**config.mk**
```make
export PLATFORM = asap7
export DESIGN_NAME = uart_rx_word
export DESIGN_NICKNAME = d
export VERILOG_FILES = /design/src/rtl/uart_pkg.sv /design/src/rtl/baud_tick_gen.sv /design/src/rtl/uart_rx_word.sv
export SDC_FILE = /design/constraint.sdc
export NUM_CORES = 1
export LEC_CHECK = 0
export BUFFER_PORTS_ARGS = -buffer_cell BUFx3_ASAP7_75t_R
export CAP_MARGIN = 30
export CORE_MARGIN = 0.75
export CORE_UTILIZATION = 40
export CORNER = TC
export CTS_BUF_LIST = BUFx4_ASAP7_75t_R
export DETAILED_ROUTE_END_ITERATION = 8
export PLACE_DENSITY_LB_ADDON = 0.15
export SKIP_CTS_REPAIR_TIMING = 1
export SYNTH_ARGS = -nofsm -noshare
export SYNTH_HDL_FRONTEND = slang
export SYNTH_SLANG_ARGS = --single-unit
```
**constraint.sdc**
```tcl
# times in ps, capacitances in fF
create_clock -name clk -period 310 [get_ports clk]
set_input_delay 77.5 -clock clk [delete_from_list [all_inputs] [get_ports clk]]
set_output_delay 77.5 -clock clk [all_outputs]
set_load 1 [all_outputs]
```
**src/rtl/uart_pkg.sv**
```systemverilog
// Shared UART receive definitions: FSM state encoding and oversampling constants.
// The PARITY state exists only when UART_RX_PARITY_EN is defined.
package uart_pkg;

    localparam int unsigned OVERSAMPLE     = 16;
    localparam int unsigned BYTES_PER_WORD = 4;
    localparam int unsigned MID_TICK       = 7;
    localparam int unsigned TICK_W         = $clog2(OVERSAMPLE);
    localparam int unsigned IDX_W          = $clog2(BYTES_PER_WORD);
    localparam int unsigned WORD_W         = 8 * BYTES_PER_WORD;

    typedef enum logic [2:0] {
        RX_IDLE      = 3'd0,
        RX_START     = 3'd1,
        RX_DATA      = 3'd2,
`ifdef UART_RX_PARITY_EN
        RX_PARITY    = 3'd3,
`endif
        RX_STOP      = 3'd4,
        RX_WAIT_HIGH = 3'd5
    } uart_rx_state_t;

endpackage

```
**src/rtl/baud_tick_gen.sv**
```systemverilog
// Divides clk down to a one-cycle tick at BAUD*OVERSAMPLE (rounded to nearest).
// Reused by the transmitter with OVERSAMPLE = 1.
module baud_tick_gen #(
    parameter int unsigned CLK_HZ     = 100_000_000,
    parameter int unsigned BAUD       = 9600,
    parameter int unsigned OVERSAMPLE = 16
) (
    input  logic clk,
    input  logic reset,
    output logic tick
);

    localparam int unsigned DIV_RAW = (CLK_HZ + (BAUD * OVERSAMPLE) / 2) / (BAUD * OVERSAMPLE);
    localparam int unsigned DIV     = (DIV_RAW < 1) ? 1 : DIV_RAW;
    localparam int unsigned CNT_W   = (DIV > 1) ? $clog2(DIV) : 1;

    logic [CNT_W-1:0] cnt;

    always_ff @(posedge clk) begin
        if (reset) begin
            cnt  <= '0;
            tick <= 1'b0;
        end else if (cnt == CNT_W'(DIV - 1)) begin
            cnt  <= '0;
            tick <= 1'b1;
        end else begin
            cnt  <= cnt + CNT_W'(1);
            tick <= 1'b0;
        end
    end

endmodule

```
**src/rtl/uart_rx_word.sv**
```systemverilog
// 16x oversampled UART receiver assembling four LSB-first bytes into a 32-bit word.
// Define UART_RX_PARITY_EN for a 9th even-parity bit per frame.
module uart_rx_word
    import uart_pkg::*;
#(
    parameter int unsigned CLK_HZ       = 100_000_000,
    parameter int unsigned BAUD         = 9600,
    parameter int unsigned TIMEOUT_BITS = 40
) (
    input  logic              clk,
    input  logic              reset,
    input  logic              Rx,
    output logic [WORD_W-1:0] Dato,
    output logic              listo,
    output logic              error,
    output logic              busy
);

    localparam int unsigned TO_LIMIT = ((TIMEOUT_BITS < 1) ? 1 : TIMEOUT_BITS) * OVERSAMPLE;
    localparam int unsigned TO_W     = $clog2(TO_LIMIT);
    localparam logic [TICK_W-1:0] LAST_TICK = TICK_W'(OVERSAMPLE - 1);
    localparam logic [TICK_W-1:0] MID       = TICK_W'(MID_TICK);

    uart_rx_state_t    state, state_n;
    logic              rx_meta, rx_sync, rx_prev;
    logic              tick, tick_rst, fall;
    logic [TICK_W-1:0] tick_cnt, tick_cnt_n;
    logic [2:0]        bit_cnt, bit_cnt_n;
    logic [7:0]        shift, shift_n;
    logic [IDX_W-1:0]  byte_idx, byte_idx_n;
    logic [WORD_W-1:0] staging, staging_n, dato_n;
    logic [TO_W-1:0]   to_cnt, to_cnt_n;
    logic              listo_n, error_n, busy_n;
    logic              accept, frame_err;

    assign fall     = rx_prev & ~rx_sync;
    // Restart the divider on a start edge so mid-bit samples stay centred
    assign tick_rst = reset | ((state == RX_IDLE) & fall);

    baud_tick_gen #(
        .CLK_HZ    (CLK_HZ),
        .BAUD      (BAUD),
        .OVERSAMPLE(OVERSAMPLE)
    ) u_tick (
        .clk  (clk),
        .reset(tick_rst),
        .tick (tick)
    );

    always_ff @(posedge clk) begin
        if (reset) begin
            rx_meta  <= 1'b1;
            rx_sync  <= 1'b1;
            rx_prev  <= 1'b1;
            state    <= RX_IDLE;
            tick_cnt <= '0;
            bit_cnt  <= '0;
            shift    <= '0;
            byte_idx <= '0;
            staging  <= '0;
            to_cnt   <= '0;
            Dato     <= '0;
            listo    <= 1'b0;
            error    <= 1'b0;
            busy     <= 1'b0;
        end else begin
            rx_meta  <= Rx;
            rx_sync  <= rx_meta;
            rx_prev  <= rx_sync;
            state    <= state_n;
            tick_cnt <= tick_cnt_n;
            bit_cnt  <= bit_cnt_n;
            shift    <= shift_n;
            byte_idx <= byte_idx_n;
            staging  <= staging_n;
            to_cnt   <= to_cnt_n;
            Dato     <= dato_n;
            listo    <= listo_n;
            error    <= error_n;
            busy     <= busy_n;
        end
    end

    always_comb begin
        state_n    = state;
        tick_cnt_n = tick_cnt;
        bit_cnt_n  = bit_cnt;
        shift_n    = shift;
        byte_idx_n = byte_idx;
        staging_n  = staging;
        to_cnt_n   = to_cnt;
        dato_n     = Dato;
        listo_n    = 1'b0;
        error_n    = 1'b0;
        accept     = 1'b0;
        frame_err  = 1'b0;

        case (state)
            RX_IDLE: begin
                tick_cnt_n = '0;
                bit_cnt_n  = '0;
                // Inter-byte timeout; evaluated before the edge so expiry wins a tie
                if (byte_idx != '0) begin
                    if (tick) begin
                        if (to_cnt == TO_W'(TO_LIMIT - 1)) begin
                            byte_idx_n = '0;
                            staging_n  = '0;
                            to_cnt_n   = '0;
                        end else begin
                            to_cnt_n = to_cnt + TO_W'(1);
                        end
                    end
                end else begin
                    to_cnt_n = '0;
                end
                if (fall) begin
                    state_n  = RX_START;
                    to_cnt_n = '0;
                end
            end

            RX_START: begin
                if (tick) begin
                    if (tick_cnt == MID) begin
                        tick_cnt_n = '0;
                        state_n    = rx_sync ? RX_IDLE : RX_DATA;
                    end else begin
                        tick_cnt_n = tick_cnt + TICK_W'(1);
                    end
                end
            end

            RX_DATA: begin
                if (tick) begin
                    if (tick_cnt == LAST_TICK) begin
                        tick_cnt_n = '0;
                        shift_n    = {rx_sync, shift[7:1]};
                        bit_cnt_n  = bit_cnt + 3'd1;
                        if (bit_cnt == 3'd7) begin
`ifdef UART_RX_PARITY_EN
                            state_n = RX_PARITY;
`else
                            state_n = RX_STOP;
`endif
                        end
                    end else begin
                        tick_cnt_n = tick_cnt + TICK_W'(1);
                    end
                end
            end

`ifdef UART_RX_PARITY_EN
            RX_PARITY: begin
                if (tick) begin
                    if (tick_cnt == LAST_TICK) begin
                        tick_cnt_n = '0;
                        if (rx_sync != ^shift) begin
                            frame_err = 1'b1;
                        end else begin
                            state_n = RX_STOP;
                        end
                    end else begin
                        tick_cnt_n = tick_cnt + TICK_W'(1);
                    end
                end
            end
`endif

            RX_STOP: begin
                if (tick) begin
                    if (tick_cnt == LAST_TICK) begin
                        tick_cnt_n = '0;
                        if (rx_sync) begin
                            accept  = 1'b1;
                            state_n = RX_IDLE;
                        end else begin
                            frame_err = 1'b1;
                        end
                    end else begin
                        tick_cnt_n = tick_cnt + TICK_W'(1);
                    end
                end
            end

            RX_WAIT_HIGH: begin
                if (rx_sync) begin
                    state_n = RX_IDLE;
                end
            end

            default: begin
                state_n = RX_IDLE;
            end
        endcase

        // Bad frame discards the partial word and waits for the line to recover
        if (frame_err) begin
            error_n    = 1'b1;
            staging_n  = '0;
            byte_idx_n = '0;
            state_n    = RX_WAIT_HIGH;
        end

        if (accept) begin
            staging_n[{byte_idx, 3'b000} +: 8] = shift;
            if (byte_idx == IDX_W'(BYTES_PER_WORD - 1)) begin
                dato_n     = staging_n;
                listo_n    = 1'b1;
                staging_n  = '0;
                byte_idx_n = '0;
            end else begin
                byte_idx_n = byte_idx + IDX_W'(1);
            end
        end

        busy_n = (byte_idx_n != '0) || !((state_n == RX_IDLE) || (state_n == RX_WAIT_HIGH));
    end

endmodule

```
Yosys cells after proc, flatten, opt, wreduce, memory -nomap -nowiden --
Index checks and enable logic that the tools add are counted. Widths: inputs -> output; s select.
Word-level totals: flip-flop bits (word level) 111, word-level logic and storage cells 112, input port bits 3
Operators by class: reduce and logical (&&, ||, !) cells 17, bitwise logic cells 5, add/sub/neg operators 6, multiplexer cells 50, equal/unequal tests 16, shifts and indexed selects 2
Operators by type and width (count):
- $mux 32 | 7
- $mux 10 | 4
- $mux 3 | 12
- $bwmux 32 | 1
- $shift 8x7->32 const A | 1
- $shiftx 8x7->32 | 1
- $add 10x1->10 const B | 2
- $eq 10x10->1 const B | 2
- $mux 2 | 8
- $mux 4 | 4
- $pmux 3 s5 | 1
- $eq 3x3->1 const B | 4
- $pmux 4 s3 | 1
- $mux 1 | 11
- $reduce_and 3->1 | 3
- $neg 5->7 | 1
- $logic_not 3->1 | 2
- $ne 2x1->1 const B | 3
- $pmux 3 s2 | 1
- $reduce_bool 2->1 | 3
- $reduce_or 2->1 | 3
- $add 4x1->4 const B | 1
- $eq 4x3->1 const B | 1
- $eq 4x4->1 const B | 1
- 14 further kinds | 18

Longest topological paths before layout --
Gate-level depths: netlist (run 1).
word-level depth 10, depth in mapped cells 8, gate-level depth less buffers 5

Hierarchy --
A second synthesis (run 1) with hierarchy kept.
Second synthesis, totals: cells, all modules 476, area, all modules 66.937 µm²
Modules (own cells, without submodules):
- uart_rx_word | area an instance 60.274 µm², sequential area each 26.827 µm², times used 1, cells an instance 427
- baud_tick_gen | area an instance 6.663 µm², sequential area each 3.208 µm², times used 1, cells an instance 49

Worst setup path before layout (run 1) --
OpenSTA, ideal clock, no wires.
path type flip-flop to flip-flop, start point register tick_cnt[3], end point register Dato[2], slack -15.6 ps, stages on the path, launching flop included 8, period minus slack after synthesis 325.6 ps, path buffers 2, arrival time 305.8 ps, required time 290.2 ps, cell sequence DFFHQNx1 OR5x1 BUFx6f OR4x2 NOR2x1 BUFx6f AND5x1 AO21x1
Between the ends: word-level cells in the longest chain between the ends 6
RTL lines:
- start: declaration | RTL line uart_rx_word.sv:27 | logic [TICK_W-1:0] tick_cnt, tick_cnt_n;
- start signal: assignment | RTL line uart_rx_word.sv:71 | tick_cnt <= tick_cnt_n;
- $eq 4x4->1 * | RTL line uart_rx_word.sv:171 | if (tick_cnt == LAST_TICK) begin
- $mux 1 | RTL line uart_rx_word.sv:171
- $mux 1 | RTL line uart_rx_word.sv:170 | if (tick) begin
- $mux 1 | RTL line uart_rx_word.sv:98 | case (state)
- $mux 32 | RTL line uart_rx_word.sv:197 | if (frame_err) begin
- $bwmux 32 | RTL line uart_rx_word.sv:205 | staging_n[{byte_idx, 3'b000} +: 8] = shift;
- end signal: assignment | RTL line uart_rx_word.sv:77 | Dato <= dato_n;
- end: declaration | RTL line uart_rx_word.sv:13 | output logic [WORD_W-1:0] Dato,
Every way passes the cells marked *; elsewhere a longest branch is shown, timed or not. A chain may end at the register's enable or synchronous reset.

Worst setup path in the final report (run 1) --
start point register tick_cnt[2], end point register Dato[11]
Same word-level chain as after synthesis.

==> results of run 1 <==
[Yosys cell counts (2+ instances only)]
master    instances  area share, %
AND5x1            8            1.4
AO21x1           12            1.6
OA31x2            3            1.0
AND4x1            5           0.78
BUFx2            26            2.9
XOR2x2            5            1.2
DFFHQNx1        103             46
AOI21x1           8            1.4
OR4x1             6           0.93
OR5x1             5           0.89
AOI211x1          3           0.80
NOR3x1            3           0.73
OAI22x1          16            3.6
NOR2x1           22            2.9
OAI21x1           7            1.2
AO32x1           48            8.5
OR3x1            19            2.5
NAND2x1          29            3.9
OA211x2          15            2.7
OR2x2            10            1.3
AND3x1           19            2.5
AND2x2           16            2.1
BUFx3             2           0.27
NAND2x2           2           0.44
INVx1            76            5.1
BUFx6f            2           0.44
OA21x2            6           0.93
[kinds of logic (layout without fill, tap and decap cells)]
family | Yosys count | count (layout) | synth area share [%]
flip-flops | 103 | 103 | 45.8
buffers and inverters | 106 | 158 | 8.67
AND/OR/NAND/NOR | 146 | 146 | 21.0
AO/OA/AOI/OAI | 123 | 124 | 23.1
XOR/XNOR | 6 | 6 | 1.47
[layout make-up]
class / count / area (µm²) / area share (%)
flip-flops and latches: 103 / 30.0 / 40.7
clock inverters: 5 / 0.642 / 0.870
repair buffers: 67 / 5.92 / 8.03
multi-input cells: 276 / 30.0 / 40.7
well taps: 94 / 2.74 / 3.72
clock buffers: 10 / 1.02 / 1.38
inverters: 76 / 3.32 / 4.51
[cells in the final DEF, fill, tap and decap left out, types with 10 or more instances in the layout]
cell type and count:
OR3x1 19, OA211x2 15, OAI22x1 16, NAND2x1 29, AND2x2 16, BUFx4 10, AO21x1 12, INVx1 76
OR2x2 10, NOR2x1 21, DFFHQNx1 103, AND3x1 19, BUFx3 66, AO32x1 48
[registers in the layout, summed over array words and instances, names as in the netlist, 3 cells and up]
signal / flops
bit_cnt: 3
to_cnt: 10
Dato: 32
state: 3
shift: 8
u_tick.cnt: 10
tick_cnt: 4
staging: 24
[critical path, stage by stage, from the launching register on]
cell,delay [ps]
DFFHQNx1,56
OR5x1,67
OR4x2,62
NOR2x2,26
BUFx3,40
AO32x1,32
[through the flow]
stage	instances	util (%)	TNS, ps
finish	631	45.4	0
floorplan	484	-	-9.70
global placement	615	44.3	0
CTS	630	45.3	0
global route	631	45.4	-0.264
detailed placement	615	44.3	0
[worst min-delay path by stage]
stage | from | end | slack (ps)
6_report | Rx | rx_meta | 28
5_1_grt | Rx | rx_meta | 24
4_1_cts | Rx | rx_meta | 26
3_5_place_dp | rx_meta | rx_sync | 47
3_3_place_gp | rx_meta | rx_sync | 46
2_1_floorplan | rx_meta | rx_sync | 46
[report_power, final]
group | total, µW | internal, µW | switching (µW)
Clock | 199 | 66.5 | 133
Combinational | 22.0 | 8.69 | 13.2
Sequential | 394 | 392 | 1.77
Total | 615 | 467 | 148
[metal layers]
layer | track usage, % | share of wire, %
M3 | 15.1 | 51
M2 | 16.4 | 41
M6 | 0 | 0
M4 | 1.77 | 5.6
M7 | 0 | 0
M5 | 2.53 | 2.5
==> metrics.yaml, run 1 <==
status: "completed"
viasPerCell: 6.99
reg2reg_to: "Dato[11]"
fp.dieH_um: 14.3
finClkSkew_ps: 5.41
crit_fanout: 24
synth_nets: 487
layout_setup_ws_ps: 7.87
fmax_mhz: 3310
grt_pass1_wl_mm: 1.96
dr_total_vias: 4408
initial_utilization_pct: 40.4
hold_class: "in -> reg"
grt_max_degree: 33
worstSetupPathType: "reg -> reg"
ys_types: 35
grt_util_all_layers_pct: 7.36
fillCellCount: 823
wl_m4_um: 67
placed_area_um2: 72.0
crit_arrival_ps: 357
finalWirelength_mm: 1.20
holdWs_ps: 27.7
power_uw: 615
hpwlAfterDp_um: 864
dr.pass1.iters: 5
endpoint_kind: "flop"
num_rows: 47
powerDensity_nw_per_um2: 8340
ant_nets: 0
hold_violations: 0
hold_depth: 2
worst_slew_pin_slew_ps: 146
first_iter_violations: 168
cp.required_ps: 364
final_cell_area_um2: 73.7
place_ws_ps: 8.77
cap_violations: 0
gr-total-overflow: 0
die_w_um: 14.3
root_buffer: "BUFx4"
startpoint: "tick_cnt[2]"
peakVddDrop_v: 0.00238
slew_headroom_pct: 54.4
synth_area_um2: 65.6
avgSynthCellArea_um2: 0.136
area_growth_pct: 12.4
worstRegToRegCells: 5
diodes: 0
synthFlopType: "DFFHQNx1"
slew_violations: 0
wl_m2_um: 489
clock_sinks: 103
drive_above_1_share_pct: 27.2
cp-endpoint: "Dato[11]"
power.leakage_uw: 0.0697
rrSetupSlack_ps: 8
die_area_um2: 205
fin_crit_sh_pct: 97.5
wl_per_cell_um: 1.90
ios: 38
gp_congestion: 0.522
worstSkewPairLatency_ps: 68
clockBufferDepth: 2
tritoncts: "done"
cts_max_level: 3
finalSetupViolations: 0
grt_pass1_vias: 4160
yosys_register_bits: 103
ys_seq_area_share_pct: 45.8
wl_m3_um: 612
layout_min_cycle_time_ps: 302
r2r-start: "tick_cnt[2]"
cts_buffers: 9
async_reset_ff_share_pct: 0
yosysWarningCount: 1
core_area_um2: 162
drc: 0
synth_cells: 484
io_buffers: 37
clk_pin_slew_ps: 29
startpoint_type: "flop"
nets: 536
No activity file was read; power rests on OpenSTA's default activity.
==> run 2, diff against run 1 <==
--- a/config.mk
+++ b/config.mk
@@ -13,6 +13,7 @@
 export CTS_BUF_LIST = BUFx4_ASAP7_75t_R
 export DETAILED_ROUTE_END_ITERATION = 8
 export PLACE_DENSITY_LB_ADDON = 0.15
+export REMOVE_ABC_BUFFERS = 1
 export SKIP_CTS_REPAIR_TIMING = 1
 export SYNTH_ARGS = -nofsm -noshare
 export SYNTH_HDL_FRONTEND = slang
==> run 2 against run 1 <==
Sequential share of layout area decreased by 0.19 points. Critical path type unchanged. Clock power increased by 6%. Utilization increased by 0.22 points. Critical path depth unchanged. Cell count increased by 0.16%. Largest cell class is now multi-input gates. Combinational power increased by 3%. Global-route usage about the same.
==> metrics.yaml, run 2 (same netlist as run 1, synthesis figures left out) <==
die_area_um2: 205
gr-total-overflow: 0
finalNonFillerCells: 632
area_growth_pct: 12.9
grt_util_all_layers_pct: 7.35
clock_sinks: 103
hold_start: "Rx"
ant_nets: 0
tritoncts: "done"
worstSetupPathType: "reg -> reg"
worstRegToRegCells: 5
worstSkewPairLatency_ps: 69
hold_class: "in -> reg"
place_ws_ps: -5.37
largest_reg_flops: 32
final_cell_area_um2: 74.1
grt_max_degree: 33
rsz0062_at_grt: "no"
cpPeakStageDelay_ps: 63
root_buffer: "BUFx4"
power.leakage_uw: 0.0701
clockBufferDepth: 2
cp.required_ps: 372
drc: 0
seq_area_um2: 30.0
first_iter_violations: 146
diodes: 0
placed_area_um2: 71.8
wl_per_cell_um: 1.94
status: "completed"
gp_congestion: 0.530
grt_pass1_vias: 4139
layout_setup_ws_ps: 9.18
startpoint_type: "flop"
nets: 536
cts_max_level: 3
endpoint_kind: "flop"
fillCellCount: 820
fmax_mhz: 3320
fin_crit_sh_pct: 97.0
path_delay_family: "compound AO/OA/AOI/OAI gates"
crit_slowest_cell: "OR5x1"
layout_commonest_cell: "DFFHQNx1"
powerDensity_nw_per_um2: 8450
core_area_um2: 162
initial_utilization_pct: 40.4
cap_violations: 0
clk_pin_slew_ps: 32
layout_common_cells: "103 x DFFHQNx1, 76 x INVx1, 66 x BUFx3"
slew_violations: 0
rrSetupSlack_ps: 9
finalWirelength_mm: 1.23
reg2reg_to: "staging[3]"
finClkSkew_ps: 5.90
fp.dieH_um: 14.3
hpwlAfterDp_um: 860
die_w_um: 14.3
grt_pass1_wl_mm: 1.96
ios: 38
viasPerCell: 7.11
cts_buffers: 9
power_uw: 626
reg.largest.list: "Dato x32, staging x24"
hold_violations: 0
crit_arrival_ps: 363
min_to: "rx_meta"
worst_slew_pin_slew_ps: 154
peakVddDrop_v: 0.00237
layout_min_cycle_time_ps: 301
multiInputGateArea_um2: 30.0
finalSetupViolations: 0
place_inst: 614
crit_chain: "OR5x1 -> OR4x1 -> OA211x2 -> AOI21x1 -> OAI22x1"
hold_depth: 2
top_register: "Dato"
dr.pass1.iters: 4
slew_headroom_pct: 51.8
drive_above_1_share_pct: 27.5
dr_total_vias: 4493
num_rows: 47
crit_fanout: 9
crit_buf_inv: 0
io_buffers: 37
r2r-start: "tick_cnt[3]"
-- run 2: cell count changes in the layout (fill, tap and decap cells not counted), sizes merged --
cell | before | now
BUF | 77 | 76
CKINVDC | 1 | 2
INV | 80 | 81
-- run 2: how the worst max path moves through the flow --
stage / slack [ps] / cells after the start / to / startpoint
floorplan: -55 / 5 / Dato[0] / tick_cnt[3]
global placement: -1 / 5 / Dato[27] / tick_cnt[3]
detailed placement: -5 / 5 / Dato[27] / tick_cnt[3]
CTS: -11 / 5 / Dato[11] / tick_cnt[3]
global route: 2 / 6 / staging[10] / tick_cnt[0]
finish: 9 / 5 / staging[3] / tick_cnt[3]
-- run 2: power breakdown --
part,internal [µW],switching [µW],total (µW),leakage [µW]
clock network,65.8,144,210,0.00187
registers,392,1.21,393,0.0225
logic,8.74,13.8,22.6,0.0457
-- run 2: layout make-up --
class                   count  share of cell area, %
clock buffers               9                   1.24
well taps                  94                   3.70
clock inverters             7                   1.46
flip-flops and latches    103                   40.6
inverters                  76                   4.49
repair buffers             67                   7.99
multi-input cells         276                   40.6
-- run 2: routing by layer --
layer	up-vias	routed length (µm)	GRT usage, %
M7	-	0	0
M6	0	0	0
M5	0	31	2.67
M4	35	63	1.75
M3	178	626	15.3
M2	2464	508	15.9
M1	1816	-	-
-- run 2: through the flow --
step	setup TNS (ps)	utilization (%)	hold slack (ps)
2_1_floorplan	-1414	-	45.7
3_3_place_gp	-9.68	44.2	46.5
3_5_place_dp	-98.8	44.2	46.6
4_1_cts	-226	45.4	23.5
5_1_grt	0	45.6	20.9
6_report	0	45.6	25.9
==> run 3, diff against run 2 <==
--- a/config.mk
+++ b/config.mk
@@ -8,7 +8,7 @@
 export BUFFER_PORTS_ARGS = -buffer_cell BUFx3_ASAP7_75t_R
 export CAP_MARGIN = 30
 export CORE_MARGIN = 0.75
-export CORE_UTILIZATION = 40
+export CORE_UTILIZATION = 50
 export CORNER = TC
 export CTS_BUF_LIST = BUFx4_ASAP7_75t_R
 export DETAILED_ROUTE_END_ITERATION = 8
==> run 3 against run 2 <==
Clock skew shrank 0.15 ps. Critical endpoint is now Dato[23]. Via count is 1.7% lower. Worst setup slack lost 6.8 ps. Global-route usage rose by 1.5 points. Largest cell class unchanged. Die area decreased by 18%. Fmax down 2.2%. Sequential power barely moved. Power fell by 3.4%. Sequential cell count is the same.
==> metrics.yaml, run 3 (same netlist as run 1, synthesis figures left out) <==
endpoint_kind: "flop"
place_ws_ps: -12.6
slew_violations: 0
crit_slowest_cell: "OR5x2"
gp_congestion: 0.578
top_register: "Dato"
num_rows: 42
peakVddDrop_v: 0.00282
holdWs_ps: 25.6
power.leakage_uw: 0.0696
hold_class: "in -> reg"
die_w_um: 13.0
crit_buf_inv: 1
startpoint_type: "flop"
layout_setup_ws_ps: 2.34
cp.required_ps: 373
dr_total_vias: 4418
fp.dieH_um: 13.0
nets: 535
largest_reg_flops: 32
wl_per_cell_um: 1.87
p_seq_share_pct: 65.1
crit_arrival_ps: 370
grt_util_all_layers_pct: 8.85
slew_headroom_pct: 53.2
worstSkewPairLatency_ps: 67
root_buffer: "BUFx4"
ios: 38
path_delay_family: "simple AND/OR/NAND/NOR gates"
initial_utilization_pct: 50.8
layout_min_cycle_time_ps: 308
layout_commonest_cell: "DFFHQNx1"
grt_pass1_wl_mm: 1.90
wl_m4_um: 60
clk_pin_slew_ps: 28
drive_above_1_share_pct: 27.3
clock_power_share_pct: 31.2
tritoncts: "done"
gr-total-overflow: 0
cap_violations: 0
grt_pass1_vias: 4178
wl_m3_um: 600
hpwlAfterDp_um: 820
layout_common_cells: "103 x DFFHQNx1, 76 x INVx1, 63 x BUFx3"
reg.largest.list: "Dato x32, staging x24"
rsz0062_at_grt: "yes"
first_iter_violations: 153
ant_nets: 0
worst_slew_pin_slew_ps: 150
power.share.switching_pct: 23.1
fillCellCount: 693
finalWirelength_mm: 1.16
multiInputGateArea_um2: 30.1
die_area_um2: 168
cts_max_level: 3
power_frac_comb_pct: 3.7
clockBufferDepth: 2
cts_buffers: 9
drc: 0
fin_crit_sh_pct: 99.2
io_buffers: 37
placed_area_um2: 71.3
fmax_mhz: 3250
status: "completed"
core_area_um2: 129
dr.pass1.iters: 4
final_cell_area_um2: 73.1
clock_sinks: 103
finalSetupViolations: 0
cpPeakStageDelay_ps: 72
viasPerCell: 7.14
area_growth_pct: 11.5
intPower_uw: 465
seq_area_um2: 30.0
diodes: 0
grt_max_degree: 33
finClkSkew_ps: 5.75
powerDensity_nw_per_um2: 8270
wl_m2_um: 463
crit_chain: "OR5x2 -> OR4x2 -> BUFx3 -> OA21x2 -> AO32x1"
hold_violations: 0
crit_fanout: 16
p_switching_uw: 140
worstSetupPathType: "reg -> reg"
## run 3: cell count changes in the layout (fill, tap and decap cells not counted), moves of 2 or more
cell,previous run,this run
BUFx3,66,63
INVx2,0,2
CKINVDCx5p33,2,0
INVx4,2,0
## run 3: stage by stage
stage	setup TNS, ps	util [%]	total power, µW	instances
after detailed placement	-272	55.1	433	601
after CTS	-471	56.2	607	615
after global placement	-211	55.1	433	601
after global routing	-18.6	56.6	621	619
final	0	56.6	605	619
after floorplan	-1414	-	426	454
## run 3: final cells by class
class | count | area share, %
clock inverters | 4 | 0.419
well taps | 84 | 3.35
inverters | 76 | 4.55
multi-input cells | 276 | 41.1
flip-flops and latches | 103 | 41.1
repair buffers | 66 | 8.10
clock buffers | 10 | 1.40
## run 3: power groups by stage
stage / logic [µW] / registers [µW] / clock network (µW)
final: 22.4 / 394 / 189
after global routing: 23.5 / 394 / 203
after CTS: 21.5 / 394 / 191
after detailed placement: 21.5 / 411 / 0
after global placement: 21.3 / 411 / 0
after floorplan: 14.0 / 412 / 0
## run 3: final timing paths
kind,startpoint,to,slack (ps),cells after the start
hold reg to reg,rx_meta,rx_sync,45,1
setup / recovery,tick_cnt[0],Dato[23],2,5
setup reg to reg,tick_cnt[0],Dato[23],2,5
hold / removal,reset,state[1],26,2
## run 3: metal layers
layer  global-route usage [%]  up-vias  part of all wire [%]
M1                          -     1812                     -
M2                       18.8     2391                    40
M3                       18.8      175                    52
M4                       1.95       40                   5.2
M5                       3.34        0                   2.7
M6                          0        0                     0
M7                          0        -                     0
